<file path="config.mk">
export PLATFORM = asap7
export DESIGN_NAME = ctrl_req_arbiter
export DESIGN_NICKNAME = d
export VERILOG_FILES = /design/src/rtl/ctrl_req_arbiter.sv
export SDC_FILE = /design/constraint.sdc
export NUM_CORES = 1
export LEC_CHECK = 0
export BUFFER_PORTS_ARGS = -buffer_cell BUFx3_ASAP7_75t_R
export CORE_ASPECT_RATIO = 2
export CORE_MARGIN = 0.75
export CORE_UTILIZATION = 30
export CORNER = BC
export CTS_CLUSTER_SIZE = 14
export DETAILED_ROUTE_END_ITERATION = 7
export HOLD_SLACK_MARGIN = 10.0
export PLACE_DENSITY = 0.59
export SYNTH_ARGS = -nofsm -noshare
export SYNTH_HDL_FRONTEND = slang
export SYNTH_SLANG_ARGS = --single-unit
export TNS_END_PERCENT = 1
</file>
<file path="constraint.sdc">
# times in ps, capacitances in fF
create_clock -name clock -period 280 [get_ports clock]
set_clock_uncertainty 15 [all_clocks]
set_input_delay 56 -clock clock [delete_from_list [all_inputs] [get_ports clock]]
set_output_delay 56 -clock clock [all_outputs]
set_load 5 [all_outputs]
</file>
<file path="src/rtl/ctrl_req_arbiter.sv">
// ctrl_req_arbiter
//   Two-port request arbiter feeding a 4-entry FIFO that presents one command
//   at a time to a memory-controller FSM, with refresh taking the command path
//   between commands.
//
//   Ports
//     clock, reset_n            sole clock; synchronous active-low reset
//     req0_valid/rw/addr/ready  port-0 request handshake (rw: 1 = read)
//     req1_valid/rw/addr/ready  port-1 request handshake
//     ref_req                   refresh needed (level, held until ref_done)
//     ref_grant                 refresh owns the command path
//     ref_done                  one-cycle pulse, refresh sequence finished
//     cmd_valid/rw/addr/src     head-of-queue command offered to the FSM
//     cmd_ready                 FSM accepts the offered command
//     q_count                   queue occupancy, 0..4
//
//   QDEPTH is fixed at 4; the 2-bit pointers rely on that and wrap 3->0.
module ctrl_req_arbiter #(
  parameter int ADDR_W = 32,
  parameter int QDEPTH = 4
) (
  input  logic              clock,
  input  logic              reset_n,
  input  logic              req0_valid,
  input  logic              req0_rw,
  input  logic [ADDR_W-1:0] req0_addr,
  output logic              req0_ready,
  input  logic              req1_valid,
  input  logic              req1_rw,
  input  logic [ADDR_W-1:0] req1_addr,
  output logic              req1_ready,
  input  logic              ref_req,
  output logic              ref_grant,
  input  logic              ref_done,
  output logic              cmd_valid,
  output logic              cmd_rw,
  output logic [ADDR_W-1:0] cmd_addr,
  output logic              cmd_src,
  input  logic              cmd_ready,
  output logic [2:0]        q_count
);

  localparam logic [2:0] FULL_CNT = 3'(QDEPTH);

  typedef enum logic [1:0] {IDLE, ISSUE, REFRESH} state_t;

  typedef struct packed {
    logic              rw;
    logic [ADDR_W-1:0] addr;
    logic              src;
  } entry_t;

  state_t      state;
  entry_t      q_mem [QDEPTH];
  logic [1:0]  wr_ptr;
  logic [1:0]  rd_ptr;
  logic [2:0]  count;
  logic        last_win;   // port that won the most recent transfer

  logic        win0;
  logic        win1;
  logic        not_full;
  logic        enq;
  logic        deq;
  entry_t      enq_entry;

  // Arbitration: a lone valid port wins; on a tie the port that did not win
  // the last transfer goes first.
  assign win0     = req0_valid & (~req1_valid | last_win);
  assign win1     = req1_valid & (~req0_valid | ~last_win);

  // Readiness looks only at registered occupancy, so a full queue never
  // accepts even when the head is leaving in the same cycle.
  assign not_full   = (count < FULL_CNT);
  assign req0_ready = reset_n & not_full & win0;
  assign req1_ready = reset_n & not_full & win1;

  // At most one ready is high, so at most one request transfers per cycle.
  assign enq = (req0_valid & req0_ready) | (req1_valid & req1_ready);

  always_comb begin
    enq_entry      = '0;
    enq_entry.src  = req1_ready;
    enq_entry.rw   = req1_ready ? req1_rw   : req0_rw;
    enq_entry.addr = req1_ready ? req1_addr : req0_addr;
  end

  // Command path is decoded purely from the state register; the head entry is
  // read straight out of storage and cannot change until it is dequeued.
  assign cmd_valid = (state == ISSUE);
  assign ref_grant = (state == REFRESH);
  assign deq       = cmd_valid & cmd_ready;

  assign cmd_rw   = q_mem[rd_ptr].rw;
  assign cmd_addr = q_mem[rd_ptr].addr;
  assign cmd_src  = q_mem[rd_ptr].src;
  assign q_count  = count;

  // Queue storage carries no reset; occupancy and pointers define validity.
  always_ff @(posedge clock) begin
    if (enq) begin
      q_mem[wr_ptr] <= enq_entry;
    end
  end

  always_ff @(posedge clock) begin
    if (!reset_n) begin
      state    <= IDLE;
      count    <= 3'd0;
      wr_ptr   <= 2'd0;
      rd_ptr   <= 2'd0;
      last_win <= 1'b1;
    end else begin
      if (enq) begin
        wr_ptr   <= wr_ptr + 2'd1;
        last_win <= enq_entry.src;
      end
      if (deq) begin
        rd_ptr <= rd_ptr + 2'd1;
      end

      case ({enq, deq})
        2'b10:   count <= count + 3'd1;
        2'b01:   count <= count - 3'd1;
        default: count <= count;
      endcase

      case (state)
        IDLE: begin
          if (ref_req) begin
            state <= REFRESH;
          end else if (count != 3'd0) begin
            state <= ISSUE;
          end
        end
        ISSUE: begin
          // A pending refresh waits for the offered command's handshake.
          if (deq) begin
            if (ref_req) begin
              state <= REFRESH;
            end else if (count == 3'd1) begin
              state <= IDLE;
            end
          end
        end
        REFRESH: begin
          if (ref_done) begin
            state <= IDLE;
          end
        end
        default: state <= IDLE;
      endcase
    end
  end

endmodule

</file>
* Word level (Yosys, flattened, before mapping)
Memory sizes are Yosys's and may differ from the RTL's. A register that Yosys moved wholly into a read port is not among the register bits.
Index checks and enable logic that the tools add are counted.
** Word-level totals
- Bits of input ports :: 73
- Memories kept :: 1
- Output and inout port bits :: 41
- Bits in writable memories :: 136
- Register bits after elaboration :: 10
** Cells by class
- Order comparisons :: 1
- Bitwise operators :: 14
- Equality and inequality tests :: 9
- Reduce and logical (&&, ||, !) cells :: 4
- Muxes and demuxes :: 14
- Add/subtract/negate cells :: 4
** Memories
- q_mem :: depth 4, width 34, read ports 1, clocked after Yosys merged registers in 1, wr ports 1, line 54 : entry_t q_mem [QDEPTH];
** Operator list (count)
- two-way mux 32 bit :: 1
- two-way mux 2 bit :: 8
- AND 1 bit :: 8
- one-hot mux 2 bit (3 select lines) :: 1
- one-hot mux 3 bit (2 select lines) :: 1
- adder 2 x 1 -> 2 bit, second input constant :: 2
- == test 2 x 1 -> 1 bit, second input constant :: 2
- == test 2 bit, second input constant :: 2
- != test 2 x 1 -> 1 bit, second input constant :: 2
- AND reduction 4 bit :: 1
- adder 3 x 1 -> 3 bit, second input constant :: 1
- == test 3 x 1 -> 1 bit, second input constant :: 1
- less-than comparator 3 bit, second input constant :: 1
- two-way mux 1 bit :: 3
- != test 3 x 2 -> 1 bit, second input constant :: 1
- != test 3 bit, second input constant :: 1
- inverter 1 bit :: 3
- OR 1 bit :: 3
- nonzero test 3 bit :: 1
- subtractor 3 x 1 -> 3 bit, second input constant :: 1
- zero test 2 bit :: 1
- nonzero test 2 bit :: 1

* Depth between registers and ports, before layout
Gate-level depths: netlist of run 1.
- Depth after elaboration :: 8
- Depth in mapped cells :: 9
- Depth with buffers taken out :: 6

* Least setup slack after synthesis of run 1
Ideal clock, no wire load.
- Path type :: register -> output
- From :: register (tool-made name)
- To :: output cmd_addr[16]
- Cell stages (with the launch flop) :: 6
- Buffers on the path :: 3
- Slack :: 53.9 ps
- Required time :: 209.0 ps
- Data arrival time :: 155.1 ps
- Cells stage by stage :: DFFHQNx1 > BUFx2 > BUFx2 > BUFx2 > OA211x2 > AO21x1
** RTL lines
- end, declared :: line 37 : output logic [ADDR_W-1:0] cmd_addr,

==> impl_metrics.ini, run 1 <==
[outcome]
status = finished with violations
violations = setup timing

[layout]
syn2layout_area_growth_pct = 25.9
multiInputGateArea_um2 = 56.2
drive_gt1_share_pct = 37.9
nets = 1091
fin_cells = 1227
fill_cells = 1725
n_antenna_cell = 0
regArea_um2 = 43.2
postLayoutCellArea_um2 = 136

[cts]
numCtsBuffers = 17
cts_tree = built
clock_latency_ps = 59
clk_path_buf_depth = 2
cts_root_buffer = BUFx8
cts.sinks = 148
h-tree-depth = 4
clk_pin_slew_ps = 10

[timing]
setup_violations = 34
finalCritPeriodShare_pct = 106
fmax_mhz = 3360
rsz0062_at_grt = yes
slew_headroom_pct = 73.8
maxSlewViolCount = 0
period_needed_ps = 297
worst_pin_slew_ps = 83.9
fin_ws_ps = -17.3
hold_violations = 0

[synthesis]
synth_ff_type = DFFHQNx1
synth-adder-area-share_pct = 0
ys_types = 22
ys_ff_latch = 148
synth_comb_area_leader = compound AO/OA/AOI/OAI gates
yosys_warnings = 1
synthArstFlopShare_pct = 0
synth_nets = 926
netlist_instances = 853
synthTopCellsByCount = 168 x AOI21x1, 148 x DFFHQNx1, 105 x NOR2x1
avgSynthCellArea_um2 = 0.126
synth.most_common_cell = AOI21x1
synth-compound-area-share_pct = 28.7
synth_top_area_share_pct = 40.0
syn_area_um2 = 108
yosysTopAreaCell = DFFHQNx1
yosys.area_share.simple_pct = 22.9
synthTopCellsByArea = DFFHQNx1 40%, AOI21x1 18%, NOR2x1 8.5%, AND2x2 7.9%, AO21x1 5.9%
synth-xor-area-share_pct = 0.446
ys_seq_area_share_pct = 40.0

[critical_path]
cp_data_arrival_time_ps = 226
cp.required_ps = 209
end_kind = output port
crit_type = reg -> out
crit_fanout = 9
crit_path_start_kind = flip-flop

[place]
io_buffer_count = 113
gp_congestion = 0.523
dp.cells = 1131
post-dp-hpwl_um = 1570
placed_area_um2 = 122

[floorplanning]
die_h_um = 28.3
coreArea_um2 = 358
chipWidth_um = 14.9
fp-row-count = 99
fp.dieArea_um2 = 422
ios = 114
start_util_pct = 30.1

[global_routing]
grt_pass1_vias = 7344
grt_overflow = 0
grt_pass1_wl_um = 3750
grt_max_degree = 35
grt_use_total_pct = 7.13

[power_and_ir_drop]
p_leak_nw = 90.8
power.density_nw_per_um2 = 25200
ir_drop_mv = 6.49

[routing]
drtIter0Drc = 82
drt_wl_total_um = 2400
drc = 0
route.vias.total = 7616
first_pass_iters = 4
ant_nets = 0
wl_per_cell_um = 1.96
vias_per_cell = 6.21

[run]
maxCapViolations = 0

[hold_path]
hp-class = in -> reg
==> power breakdown <==
part | internal [W] | leakage (nW) | switching (W)
logic | 0.000494 | 61.4 | 0.000502
registers | 0.00121 | 22.1 | 0.000124
clock network | 0.000736 | 7.22 | 0.000349
total | 0.00244 | 90.8 | 0.000975
==> worst max-delay path: stages, from the launching register on <==
cell and delay, ps:
DFFHQNx3 51, BUFx12f 19, BUFx4 30, NOR2x1 9, AO21x1 16, AO21x1 15, BUFx3 18
==> what timing repair did <==
action / in CTS / in global routing
pin swaps: 6 / 1
gates cloned: 6 / 1
hold buffers: 54 / 0
endpoints found under the setup margin: 34 / 34
hold endpoints to repair: 140 / 0
resized for setup: 12 / 1
setup buffers: 5 / 0
==> metrics by stage <==
step / power [W] / hold slack (ps) / setup TNS [ps] / utilization (%) / worst slack [ps]
6_report: 0.00342 / 12.2 / -449 / 37.9 / -17.3
3_3_place_gp: 0.00233 / 29.3 / 0 / 34.1 / 32.5
5_1_grt: 0.00352 / 10.4 / -736 / 37.9 / -25.3
2_1_floorplan: 0.00216 / 27.2 / 0 / - / 53.9
4_1_cts: 0.00344 / 10.1 / -605 / 37.9 / -21.0
3_5_place_dp: 0.00234 / 29.4 / 0 / 34.1 / 31.0
==> metal layers <==
layer | vias up | global-route usage (%) | routed length, um
M7 | - | 0 | 0
M6 | 0 | 0 | 0
M5 | 0 | 2.07 | 62
M4 | 63 | 1.97 | 124
M3 | 271 | 16.1 | 1300
M2 | 4176 | 14.2 | 919
M1 | 3106 | - | -
==> state kept, by name, summed over array words and instances (netlist names), named ones only <==
name      flops
wr_ptr        2
rd_ptr        2
q_mem       136
state         2
last_win      1
q_count       3
==> layout by cell type, fill, tap and decap left out, types with 36 or more instances in the layout <==
master | netlist | final
DFFHQNx1 | 148 | 147
BUFx2 | 42 | 59
NOR2x1 | 105 | 105
BUFx3 | 15 | 131
AND2x2 | 97 | 97
AOI21x1 | 168 | 168
NAND2x1 | 38 | 38
AO21x1 | 73 | 73
INVx1 | 82 | 82
OA211x2 | 36 | 36
==> path summary, 6_finish.rpt <==
path	end	depth (start not counted)	startpoint	slack, ps
min	q_mem[2][20]	4	req1_addr[19]	12
max reg2reg	q_mem[1][24]	8	q_count[2]	43
max	cmd_addr[22]	6	flip-flop	-17
min reg2reg	q_mem[3][33]	3	q_mem[3][33]	30
==> cells by family (layout without fill, tap and decap cells) <==
family / Yosys count / in the layout
DFF: 148 / 148
and+or+nand+nor: 274 / 274
buffers and inverters: 144 / 320
xor gates and xnor gates: 3 / 3
AOI/OAI and AO/OA: 284 / 284
==> layout make-up <==
type / count / share of cell area, %
clock buffer: 30 / 5.44
inverter: 83 / 2.68
multi-input combinational: 561 / 41.4
sequential: 148 / 31.8
tap: 198 / 4.25
timing repair buffer: 207 / 14.5
Note: power is estimated with default switching activity, not from simulation.
==> inputs of run 2 (changes only) <==
- CTS_BUF_LIST: not set -> BUFx16f_ASAP7_75t_R
==> impl_metrics.ini, run 2 (synthesis gave the netlist of run 1 again) <==
[timing]
hold_violations = 0
period_needed_ps = 286
finalHoldWorstSlack_ps = 16.8
fin_ws_ps = -6.06
finalCritPeriodShare_pct = 102
maxSlewViolCount = 0
worst_pin_slew_ps = 94.9
fmax_mhz = 3500
rsz0062_at_grt = yes
slew_headroom_pct = 70.4
setup_violations = 24

[routing]
wl_per_cell_um = 2.01
ant_nets = 0
wirelength_m2_um = 894
first_pass_iters = 4
wl_m3_um = 1270
vias_per_cell = 6.32
drc = 0
drt_wl_total_um = 2360
route.vias.total = 7435
wl_m4_um = 139
drtIter0Drc = 86

[layout]
regMostFlops = q_mem
fin_cells = 1177
nets = 1041
mostFrequentLayoutCells = 168 x AOI21x1, 147 x DFFHQNx1, 131 x BUFx3, 105 x NOR2x1, 97 x AND2x2
n_antenna_cell = 0
drive_gt1_share_pct = 34.2
fill_cells = 1721
largest_reg_flops = 136
syn2layout_area_growth_pct = 21.6
final_common_cell = AOI21x1

[critical_path]
cpMostUsedCell = AO21x1
cp_top_family = buffers and inverters
crit_buf_inv = 3
crit_path_start_kind = flip-flop
cp.required_ps = 209
crit_type = reg -> out
cpPeakStageDelay_ps = 51
cp_data_arrival_time_ps = 215
crit_fanout = 9
path_depth = 6
crit_chain = BUFx12f > BUFx4 > NOR2x1 > AO21x1 > AO21x1 > BUFx3
r2r-start = q_count[2]
end_kind = output port
reg2reg_depth = 5
r2r-end = q_mem[3][20]
r2r_slack_ps = 47
worst_path_max_delay_cell = DFFHQNx3

[cts]
clk_path_buf_depth = 2
clk_pin_slew_ps = 9
cts.sinks = 148
cts_root_buffer = BUFx16f
clock_latency_ps = 48
numCtsBuffers = 17
cts_tree = built
h-tree-depth = 4

[power_and_ir_drop]
p_sw_share_pct = 29.8
intPower_w = 0.00229
seqPwrFrac_pct = 41.0
power.density_nw_per_um2 = 24900
switching_power_w = 0.000972
clockPowerShare_pct = 29.0
ir_drop_mv = 7.14
p_comb_share_pct = 30.0
p_leak_nw = 87.6

[place]
post-dp-hpwl_um = 1570
dp.cells = 1131
io_buffer_count = 113
pre_cts_slack_ps = 31.0
gp_congestion = 0.523

[global_routing]
grt_pass1_wl_um = 3670
grt_use_total_pct = 7.02
grt_max_degree = 35
grt_pass1_vias = 7100
grt_overflow = 0

[hold_path]
whs_path_depth = 3
hp-class = in -> reg
min-delay-start = req0_addr[19]
holdPathEnd = q_mem[2][20]

[floorplanning]
die_h_um = 28.3
fp.dieArea_um2 = 422
start_util_pct = 30.1
coreArea_um2 = 358
fp-row-count = 99
ios = 114
chipWidth_um = 14.9

[outcome]
violations = setup timing
status = finished with violations

[run]
maxCapViolations = 0
run 2: cell count changes in the layout (fill, tap and decap cells not counted), sizes merged:
cell  delta
BUF     -62
INV     +12
run 2: power by group through the flow:
stage          Sequential [W]  Clock (W)  Combinational, W
3_5_place_dp          0.00136          0          0.000980
4_1_cts               0.00134   0.000961          0.000989
3_3_place_gp          0.00136          0          0.000973
6_report              0.00134   0.000947          0.000979
2_1_floorplan         0.00135          0          0.000810
5_1_grt               0.00135   0.000987           0.00103
run 2: per-layer routing:
layer  global-route usage (%)  vias to the layer above  share of wire, %
M5                       2.09                        0               2.5
M7                          0                        -                 0
M1                          -                     3006                 -
M2                       14.0                     4073                38
M4                       2.00                       65               5.9
M3                       15.8                      291                54
M6                          0                        0                 0
run 2: layout make-up:
type | instances | area [um2] | area share, %
inverters | 83 | 3.65 | 2.78
well taps | 198 | 5.77 | 4.40
clock buffers | 18 | 5.77 | 4.40
repair buffers | 157 | 16.0 | 12.2
multi-input cells | 561 | 56.2 | 42.8
clock inverters | 12 | 0.627 | 0.478
flip-flops and latches | 148 | 43.2 | 32.9
run 2: per-stage QoR:
step                setup TNS [ps]  cell area (um2)  utilization (%)  power [W]
CTS                           -234              131             36.6    0.00329
global placement                 0              122             34.1    0.00233
global route                  -316              131             36.7    0.00337
detailed placement               0              122             34.1    0.00234
floorplan                        0              108                -    0.00216
finish                       -75.8              131             36.7    0.00326
run 2: how the worst max path moves through the flow:
stage | startpoint | end
6_report | flip-flop | cmd_addr[22]
5_1_grt | flip-flop | cmd_addr[10]
4_1_cts | flip-flop | cmd_addr[10]
3_5_place_dp | reset_n | q_mem[1][3]
3_3_place_gp | reset_n | q_mem[1][1]
2_1_floorplan | flip-flop | cmd_addr[16]
run 2: worst register-to-register path: stages, from the launching register on:
cell,delay (ps)
DFFHQNx1,54
OA211x2,40
AND3x2,41
BUFx6f,26
NOR2x1,31
AOI21x1,11
run 2: timing repair:
action / CTS / global route
endpoints found under the hold margin: 6 / 0
setup buffers: 5 / 0
endpoints found under the setup margin: 34 / 34
pin swaps: 6 / 1
gates resized for setup: 12 / 1
hold buffers: 4 / 0
gates cloned: 6 / 1
==> inputs of run 3 (changes only) <==
- SKIP_LAST_GASP: not set -> 1
- SLEW_MARGIN: not set -> 15
==> impl_metrics.ini, run 3 (synthesis gave the netlist of run 1 again) <==
[outcome]
status = finished with violations
violations = setup timing

[routing]
route.vias.total = 7401
wl_per_cell_um = 2.00
drtIter0Drc = 105
vias_per_cell = 6.29
first_pass_iters = 4
drc = 0
drt_wl_total_um = 2350
ant_nets = 0

[timing]
hold_violations = 0
fin_ws_ps = -6.55
tns_ps = -89.2
finalHoldWorstSlack_ps = 16.1
rsz0062_at_grt = yes
finalCritPeriodShare_pct = 102
setup_violations = 28
period_needed_ps = 287
fmax_mhz = 3490
slew_headroom_pct = 74.1
maxSlewViolCount = 0
worst_pin_slew_ps = 83.0

[layout]
regArea_um2 = 43.2
fin_util_pct = 36.6
multiInputGateArea_um2 = 56.2
drive_gt1_share_pct = 34.2
regMostFlops = q_mem
largest_reg_flops = 136
fill_cells = 1720
final_common_cell = AOI21x1
n_antenna_cell = 0
mostFrequentLayoutCells = 168 x AOI21x1, 147 x DFFHQNx1, 131 x BUFx3, 105 x NOR2x1, 97 x AND2x2
syn2layout_area_growth_pct = 21.5
nets = 1040
fin_cells = 1176

[global_routing]
grt_pass1_wl_um = 3670
grt_pass1_vias = 7095
grt_use_total_pct = 7.01
grt_max_degree = 35
grt_overflow = 0

[critical_path]
crit_type = reg -> out
r2r-end = q_mem[3][20]
crit_chain = BUFx12f > BUFx4f > NAND2x1 > OA211x2 > AO21x1 > BUFx3
cp_data_arrival_time_ps = 216
crit_fanout = 8
cp-endpoint = cmd_addr[13]
worst_path_max_delay_cell = DFFHQNx3
cpPeakStageDelay_ps = 51
end_kind = output port
crit_path_start_kind = flip-flop
cp.required_ps = 209
r2r-start = q_count[2]
r2r_slack_ps = 47
reg2reg_depth = 5

[cts]
cts_tree = built
clk_path_buf_depth = 2
numCtsBuffers = 17
cts.sinks = 148
clock_latency_ps = 48
cts_root_buffer = BUFx16f
clk_pin_slew_ps = 9
h-tree-depth = 4

[run]
maxCapViolations = 0

[place]
pre_cts_slack_ps = 31.0
dp.cells = 1131
gp_congestion = 0.523
post-dp-hpwl_um = 1570
io_buffer_count = 113

[floorplanning]
fp-row-count = 99
fp.dieArea_um2 = 422
ios = 114
start_util_pct = 30.1
die_h_um = 28.3
chipWidth_um = 14.9
coreArea_um2 = 358

[power_and_ir_drop]
p_comb_share_pct = 30.0
power.density_nw_per_um2 = 24900
intPower_w = 0.00229
p_leak_nw = 87.3
p_sw_share_pct = 29.7
ir_drop_mv = 7.14
switching_power_w = 0.000970
seqPwrFrac_pct = 41.0
clockPowerShare_pct = 29.0

[hold_path]
hp-class = in -> reg
-- run 3: cell count changes in the layout (fill, tap and decap cells not counted), sizes merged --
cell	previous run	this run
BUF	175	174
-- run 3: worst min-delay path by stage --
| stage | startpoint | endpoint | slack, ps | cells after the start |
|---|---|---|---|---|
| finish | req0_addr[2] | q_mem[1][3] | 16 | 3 |
| global placement | q_mem[3][22] | q_mem[3][22] | 29 | 3 |
| CTS | req0_addr[5] | q_mem[1][6] | 12 | 3 |
| floorplan | state[1] | state[0] | 27 | 1 |
| global route | req0_addr[19] | q_mem[2][20] | 15 | 3 |
| detailed placement | q_mem[3][16] | q_mem[3][16] | 29 | 3 |
-- run 3: repair_timing --
action                     in CTS  in global routing
pin swaps                       0                  2
gates cloned                    6                  0
hold buffers                    4                  0
resized for setup              11                  1
hold endpoints to repair        6                  0
setup buffers                   5                  0
setup endpoints to repair      34                 34
-- run 3: stage by stage --
stage,instance area [um2],power [W]
finish,131,0.00326
global route,131,0.00337
CTS,131,0.00329
detailed placement,122,0.00234
global placement,122,0.00233
floorplan,108,0.00216
-- run 3: layout make-up --
cell class	count	share of cell area, %
Clock inverter	12	0.478
Clock buffer	18	4.40
Timing Repair Buffer	156	12.1
Sequential cell	148	32.9
Multi-Input combinational cell	561	42.9
Tap cell	198	4.40
Inverter	83	2.78
-- run 3: power by group through the flow --
stage	combinational [W]	sequential (W)	clock, W
3_5_place_dp	0.000980	0.00136	0
5_1_grt	0.00103	0.00135	0.000987
3_3_place_gp	0.000973	0.00136	0
4_1_cts	0.000989	0.00134	0.000961
6_report	0.000978	0.00134	0.000946
2_1_floorplan	0.000810	0.00135	0
-- run 3: critical path: cells and delay by family (launching register included) --
family	cells	cell delay [ps]
buffers and inverters	3	56
and+or+nand+nor	1	6
AOI/OAI and AO/OA	2	45
DFF	1	51
-- run 3: layer usage --
metal | vias to the layer above | wire length [um] | global-route usage, % | part of all wire [%]
M3 | 281 | 1260 | 15.8 | 54
M2 | 4053 | 890 | 14.0 | 38
M4 | 63 | 136 | 1.99 | 5.8
M1 | 3004 | - | - | -
M5 | 0 | 59 | 2.07 | 2.5
M6 | 0 | 0 | 0 | 0
M7 | - | 0 | 0 | 0
